<file path="config.mk">
export PLATFORM = ihp-sg13g2
export DESIGN_NAME = fifo_write_arbiter
export DESIGN_NICKNAME = d
export VERILOG_FILES = /design/src/rtl/fifo_arb_pkg.sv /design/src/rtl/fifo_wr_rr_pick.sv /design/src/rtl/fifo_write_arbiter.sv
export SDC_FILE = /design/constraint.sdc
export NUM_CORES = 1
export LEC_CHECK = 0
export BUFFER_PORTS_ARGS = -buffer_cell sg13g2_buf_2
export CAP_MARGIN = 0
export CORE_MARGIN = 22
export CORE_UTILIZATION = 37
export CTS_CLUSTER_DIAMETER = 30
export DETAILED_ROUTE_END_ITERATION = 8
export PLACE_DENSITY = 0.75
export SYNTH_ARGS = -nofsm -noshare
export SYNTH_HDL_FRONTEND = slang
export SYNTH_HIERARCHICAL = 1
export SYNTH_SLANG_ARGS = --single-unit
</file>
<file path="constraint.sdc">
create_clock -name wclk -period 1.2 [get_ports wclk]
set_input_delay 0.18 -clock wclk [delete_from_list [all_inputs] [get_ports wclk]]
set_output_delay 0.18 -clock wclk [all_outputs]
set_load 0.03 [all_outputs]
</file>
<file path="src/rtl/fifo_arb_pkg.sv">
// Shared types and sizing helpers for the async-FIFO write-port arbiter.
// Defines the arbiter state encoding and the default index and counter widths.
package fifo_arb_pkg;

  typedef enum logic {
    IDLE = 1'b0,
    XFER = 1'b1
  } arb_state_e;

  function automatic int idx_w(input int n);
    return (n > 1) ? $clog2(n) : 1;
  endfunction

  function automatic int cnt_w(input int maxburst);
    return $clog2(maxburst) + 1;
  endfunction

  localparam int NREQ_DEF     = 4;
  localparam int MAXBURST_DEF = 4;
  localparam int REQ_IDX_W    = idx_w(NREQ_DEF);
  localparam int CNT_W        = cnt_w(MAXBURST_DEF);

endpackage

</file>
<file path="src/rtl/fifo_wr_rr_pick.sv">
// Combinational rotating-priority picker: the first set request after rr_ptr wins.
// Outputs the winner both as a one-hot vector and as an index, plus an any-request flag.
module fifo_wr_rr_pick
  import fifo_arb_pkg::*;
#(
  parameter int NREQ = 4,
  parameter int IW   = idx_w(NREQ)
) (
  input  logic [NREQ-1:0] req,
  input  logic [IW-1:0]   rr_ptr,
  output logic [NREQ-1:0] winner,
  output logic [IW-1:0]   winner_idx,
  output logic            any
);

  logic [IW-1:0] cand;

  // The search starts one past rr_ptr, so the most recent owner has the lowest priority.
  always_comb begin
    winner     = '0;
    winner_idx = '0;
    any        = 1'b0;
    cand       = '0;
    for (int i = 1; i <= NREQ; i++) begin
      cand = IW'((int'(rr_ptr) + i) % NREQ);
      if (!any && req[cand]) begin
        any          = 1'b1;
        winner[cand] = 1'b1;
        winner_idx   = cand;
      end
    end
  end

endmodule

</file>
<file path="src/rtl/fifo_write_arbiter.sv">
// Round-robin arbiter that shares the FIFO write port among NREQ producers.
// Each grant lasts for one packet or for at most MAXBURST words, and no write is made while wfull is high.
module fifo_write_arbiter
  import fifo_arb_pkg::*;
#(
  parameter int DSIZE    = 8,
  parameter int NREQ     = NREQ_DEF,
  parameter int MAXBURST = MAXBURST_DEF
) (
  input  logic                  wclk,
  input  logic                  wrst,
  input  logic [NREQ-1:0]       req_valid,
  input  logic [NREQ*DSIZE-1:0] req_data,
  input  logic [NREQ-1:0]       req_last,
  output logic [NREQ-1:0]       req_ready,
  input  logic                  wfull,
  output logic [DSIZE-1:0]      wdata,
  output logic                  winc,
  output logic [NREQ-1:0]       grant,
  output logic                  busy
);

  localparam int IW = idx_w(NREQ);
  localparam int BW = cnt_w(MAXBURST);

  arb_state_e      state_q, state_d;
  logic [NREQ-1:0] grant_q, grant_d;
  logic [IW-1:0]   rr_ptr_q, rr_ptr_d;
  logic [BW-1:0]   burst_cnt_q, burst_cnt_d;

  logic [NREQ-1:0]  pick_onehot;
  logic [IW-1:0]    pick_idx;
  logic             pick_any;
  logic [IW-1:0]    g_idx;
  logic             sel_valid;
  logic             sel_last;
  logic [DSIZE-1:0] sel_data;
  logic             at_cap;

  fifo_wr_rr_pick #(
    .NREQ (NREQ),
    .IW   (IW)
  ) u_pick (
    .req        (req_valid),
    .rr_ptr     (rr_ptr_q),
    .winner     (pick_onehot),
    .winner_idx (pick_idx),
    .any        (pick_any)
  );

  always_ff @(posedge wclk) begin
    if (wrst) begin
      state_q     <= IDLE;
      grant_q     <= '0;
      rr_ptr_q    <= IW'(NREQ - 1);
      burst_cnt_q <= '0;
    end else begin
      state_q     <= state_d;
      grant_q     <= grant_d;
      rr_ptr_q    <= rr_ptr_d;
      burst_cnt_q <= burst_cnt_d;
    end
  end

  // The one-hot grant steers the mux directly; the index is only needed for rr_ptr on release.
  always_comb begin
    g_idx     = '0;
    sel_valid = 1'b0;
    sel_last  = 1'b0;
    sel_data  = '0;
    for (int i = 0; i < NREQ; i++) begin
      if (grant_q[i]) begin
        g_idx     = IW'(i);
        sel_valid = req_valid[i];
        sel_last  = req_last[i];
        sel_data  = req_data[i*DSIZE +: DSIZE];
      end
    end
  end

  always_comb begin
    busy        = (state_q == XFER);
    winc        = busy & sel_valid & ~wfull;
    req_ready   = (busy && !wfull) ? grant_q : '0;
    wdata       = busy ? sel_data : '0;
    grant       = grant_q;
    at_cap      = (burst_cnt_q == BW'(MAXBURST - 1));
    state_d     = state_q;
    grant_d     = grant_q;
    rr_ptr_d    = rr_ptr_q;
    burst_cnt_d = burst_cnt_q;
    case (state_q)
      IDLE: begin
        if (pick_any) begin
          state_d     = XFER;
          grant_d     = pick_onehot;
          burst_cnt_d = '0;
        end
      end
      XFER: begin
        if (winc) begin
          burst_cnt_d = burst_cnt_q + 1'b1;
          // Release goes through IDLE, which always leaves one idle cycle between grants.
          if (sel_last || at_cap) begin
            state_d     = IDLE;
            grant_d     = '0;
            rr_ptr_d    = g_idx;
            burst_cnt_d = '0;
          end
        end
      end
      default: begin
        state_d = IDLE;
        grant_d = '0;
      end
    endcase
  end

endmodule

</file>
## Yosys cells after proc, flatten, opt, wreduce, memory -nomap -nowiden

Cells that the tools add are included.

- Logic and storage cells: 97
- Register bits after elaboration: 10
- Bits of input ports: 43
- Output and inout bits: 18

- Add/sub/neg operators: 5
- Equal/unequal tests: 4
- Muxes and demuxes: 53
- Bitwise gates (word level): 7
- Order comparisons: 8
- Reduce and logical (&&, ||, !) cells: 16

Operators by type and width:

| kind | number |
|---|---|
| 2-to-1 mux 8 bit | 5 |
| 2-to-1 mux 4 bit | 8 |
| 2-to-1 mux 1 bit | 24 |
| less-than comparator 2 x 3 -> 1 bit, second input constant | 4 |
| OR 4 bit | 3 |
| 2-to-1 mux 3 bit | 3 |
| binary-select mux 1 bit (select 2 bit) | 4 |
| demux 1 bit (select 2 bit) | 4 |
| >= comparator 2 x 1 -> 1 bit, second input constant | 4 |
| logical AND 1 bit | 8 |
| case mux 4 bit (2 select lines) | 1 |
| case mux 3 bit (2 select lines) | 1 |
| AND reduction 3 bit | 2 |
| adder 2 x 1 -> 2 bit, second input constant | 2 |
| adder 2 bit, second input constant | 2 |
| logical NOT 1 bit | 4 |
| 2-to-1 mux 2 bit | 2 |
| inequality test 2 bit, second input constant | 2 |
| adder 3 x 1 -> 3 bit, second input constant | 1 |
| equality test 3 x 2 -> 1 bit, second input constant | 1 |
| bitwise AND 1 bit | 2 |
| inequality test 2 x 1 -> 1 bit, second input constant | 1 |
| NOT 1 bit | 2 |
| case mux 1 bit (2 select lines) | 1 |
| other kinds (2) | 2 |

## Logic depth before layout (Yosys ltp)

- Word-level depth: 15
- Mapped depth: 6

## Hierarchy

Netlist, hierarchy kept.

Modules (own cells, without submodules):

| module | times used | cells an instance | seq. area each (µm²) | area an instance (µm²) |
|---|---|---|---|---|
| fifo_write_arbiter | 1 | 127 | 489.9 | 1616.6 |
| fifo_wr_rr_pick | 1 | 34 | 0.0 | 359.2 |

## Least setup slack after synthesis

Ideal clock, no wire load.

- Kind: register to output
- From: register grant_q[2] (netlist: grant[2])
- To: output port wdata[0]
- Path slack: -0.032 ns
- Arrival: 1.052 ns
- Cell stages (with the launch flop): 7
- Cell sequence: dfrbpq_1 > buf_1 > buf_1 > a221oi_1 > nor3_1 > a21oi_1 > nor2_1

- Word-level cells in the longest chain between the ends: 3

RTL lines:

| element | line | text |
|---|---|---|
| start, declared | fifo_write_arbiter.sv:27 | `logic [NREQ-1:0] grant_q, grant_d;` |
| start signal, assigned | fifo_write_arbiter.sv:59 | `grant_q <= grant_d;` |
| 2-to-1 mux 8 bit (2 in a row) | fifo_write_arbiter.sv:72 | `if (grant_q[i]) begin` |
| 2-to-1 mux 8 bit | fifo_write_arbiter.sv:85 | `wdata = busy ? sel_data : '0;` |
| end, declared | fifo_write_arbiter.sv:17 | `output logic [DSIZE-1:0] wdata,` |

Every way passes these cells.

## Worst setup path after layout

- From: register grant_q[0] (netlist: grant[0])
- To: output port wdata[1]

- Word-level cells in the longest chain between the ends: 5

RTL lines:

| element | line |
|---|---|
| 2-to-1 mux 8 bit (4 in a row) | fifo_write_arbiter.sv:72 |
| 2-to-1 mux 8 bit | fifo_write_arbiter.sv:85 |

Every way passes these cells.

==> impl_metrics.ini <==
[finish]
flow.area_growth_from_synthesis_pct = 54.5
net_count_final = 291
sequential_cell_area_um2 = 495
antennaDiodeCount = 0
finalNonFillerCells = 246
area_of_the_multi_input_gates_um2 = 1220
final_layout_size_suffix_gt1_share_pct = 37.4
num-fill-cells = 285
layout.core_utilization_pct = 59.9

[cts]
cts_root_buf = buf_4
numCtsBuffers = 3
cts.hold.buffers_added = 0
cts_tree = done
clkLatencyLatePin_ps = 170
clkSinkCount = 10
worst_setup_hold_path_clk_slew_ps = 40
cts_max_path_buffers = 2
ctsHtreeMaxLevel = 1

[sta]
fin_worst_skew_ps = 3.67
worst_relative_slew_slack_pct = 92.2
final_max_slew_viol_count = 0
tns_setup_ps = -5.80
drv_fanout = 0
finalHoldViolCount = 0
rsz0062_at_grt = yes
finalSetupViolations = 2
fin_ws_ps = -4.45
final.period_utilization_pct = 100
worst_slew_pin_slew_ps = 197
holdWs_ps = 176
max_clk_rate_ghz = 0.830
finalWorstPathRequiredPeriod_ps = 1200

[setup_path]
setup.worst_path.start = grant[0]
crit_arrival_ps = 1020
capture_instance_of_the_worst_register_to_register_path = rr_ptr_q[1]
crit_path_cell_trace = nor2b_2, buf_2, a221oi_1, nor3_1, a21oi_1, nor2_2, buf_8
critical_path_start_type = flop
timing.reg2reg.worst_path_depth = 7
timing.critical_path.required_ps = 1020
max_stage_delay_ps = 180
setup.reg_to_reg.worst_slack_ps = 60
regToRegStartpoint = grant[1]
timing.critical_path.slowest_stage_cell = dfrbpq_1
critical_path_class = reg -> out
worstSetupEndpoint = wdata[1]
crit_fanout = 3
critical_path.endpoint_type = output port

[grt]
globalRoute.totalOverflow = 0
maximum_number_of_pins_on_one_net_before_global_route_repair = 9
number_of_antenna_violations_at_the_first_check_in_global_routing = 0
first_global_vias = 1327
groute.usage.overall_pct = 5.62
grt_first_pass_wirelength_mm = 8.18

[power]
power.leakage_nw = 140
vdd.ir_drop.worst_v = 0.00302
powerDensity_nw_per_um2 = 307

[route]
vias = 1340
first_iter_violations = 86
antenna_violating_nets_post_route = 0
metal3_length_mm = 2.84
drt_pre_antenna_iters = 4
drc = 0
route.final.wire_length_mm = 5.55
average_wire_length_per_cell_after_detail_routing_um = 22.5
post_drt_via_cell_ratio = 5.45
metal4_length_um = 109
routedLengthmetal2_mm = 2.60

[outcome]
violated_checks = setup timing
outcome = finished, violations left

[placement]
gp_congestion = 0.539
dp_hpwl_mm = 4.71
io_buffers = 60
dp_slack_ps = 5.65
placed_cells_incl_taps = 235

[hold_path]
hold_path_startpoint = wrst
holdCritPathClass = in -> reg

[floorplan]
initial_core_util_pct = 38.8
die_area_um2 = 13200
io-pin-count = 61
n_tap_cell = 0
die_width_um = 115
core-area_um2 = 4800
die_height_um = 115
rows = 18

[logic_synthesis]
syn-cell-area_um2 = 1860
synth_area_per_cell_um2 = 12.4
yosys_warnings = 4
syn-instance-count = 150

[flow_run]
maxCapViolations = 0
-- how the worst min path moves through the flow --
stage                      to  cells after the start  slack [ps]
4_1_cts        burst_cnt_q[0]                      2         180
3_3_place_gp   burst_cnt_q[2]                      2         290
5_1_grt        burst_cnt_q[0]                      2         180
3_5_place_dp   burst_cnt_q[2]                      2         290
2_1_floorplan  burst_cnt_q[0]                      1         230
6_report       burst_cnt_q[0]                      2         180
-- routing by layer --
layer / part of all wire (%) / global-route usage, %
Metal5: 0 / 0
Metal4: 2.0 / 0
Metal3: 51 / 10.0
Metal2: 47 / 12.8
-- stage by stage --
stage | instance area (um2) | total power, W
after detailed placement | 2580 | 0.000685
after global placement | 2580 | 0.000682
after global routing | 2880 | 0.000922
after CTS | 2720 | 0.000861
after floorplan | 1950 | 0.000591
final | 2880 | 0.000883
-- flip-flops by register name (all words and copies together) (netlist names) --
name,count
grant,4
burst_cnt_q,3
rr_ptr_q,2
busy,1
-- repair_timing --
item,4_1_cts,5_1_grt
gates resized for setup,15,18
setup endpoints to repair,10,10
setup buffers,3,5
gates cloned,0,0
pin swaps,2,8
-- where the power goes --
group	internal (W)	total, W	switching, W
Combinational	0.000132	0.000261	0.000129
Sequential	0.000454	0.000458	0.00000410
Clock	0.0000917	0.000164	0.0000724
-- cells in the final DEF, fill, tap and decap left out, drive strengths merged --
cell type,instances
nor3,12
a21oi,14
inv,9
a21o,4
mux2,2
and2,4
nand2,10
nor2b,15
nand2b,4
nand4,2
dfrbpq,10
or2,3
buf,97
a221oi,11
tiehi,10
a22oi,2
nor2,11
nand3,11
or3,2
nand3b,2
or4,1
o21ai,10
-- critical path: cells and delay by family (launching register included) --
kind,cells,cell delay (ps)
AO/OA/AOI/OAI,2,140
flip-flops,1,180
buffers and inverters,2,210
AND/OR/NAND/NOR,3,330
-- final cells by class --
class / instances / area share (%)
tie cells: 10 / 2.52
clock buffers: 3 / 1.51
inverters: 9 / 1.77
flip-flops and latches: 10 / 17.2
repair buffers: 94 / 34.6
multi-input cells: 120 / 42.3
(Power assumes the default switching activity.)
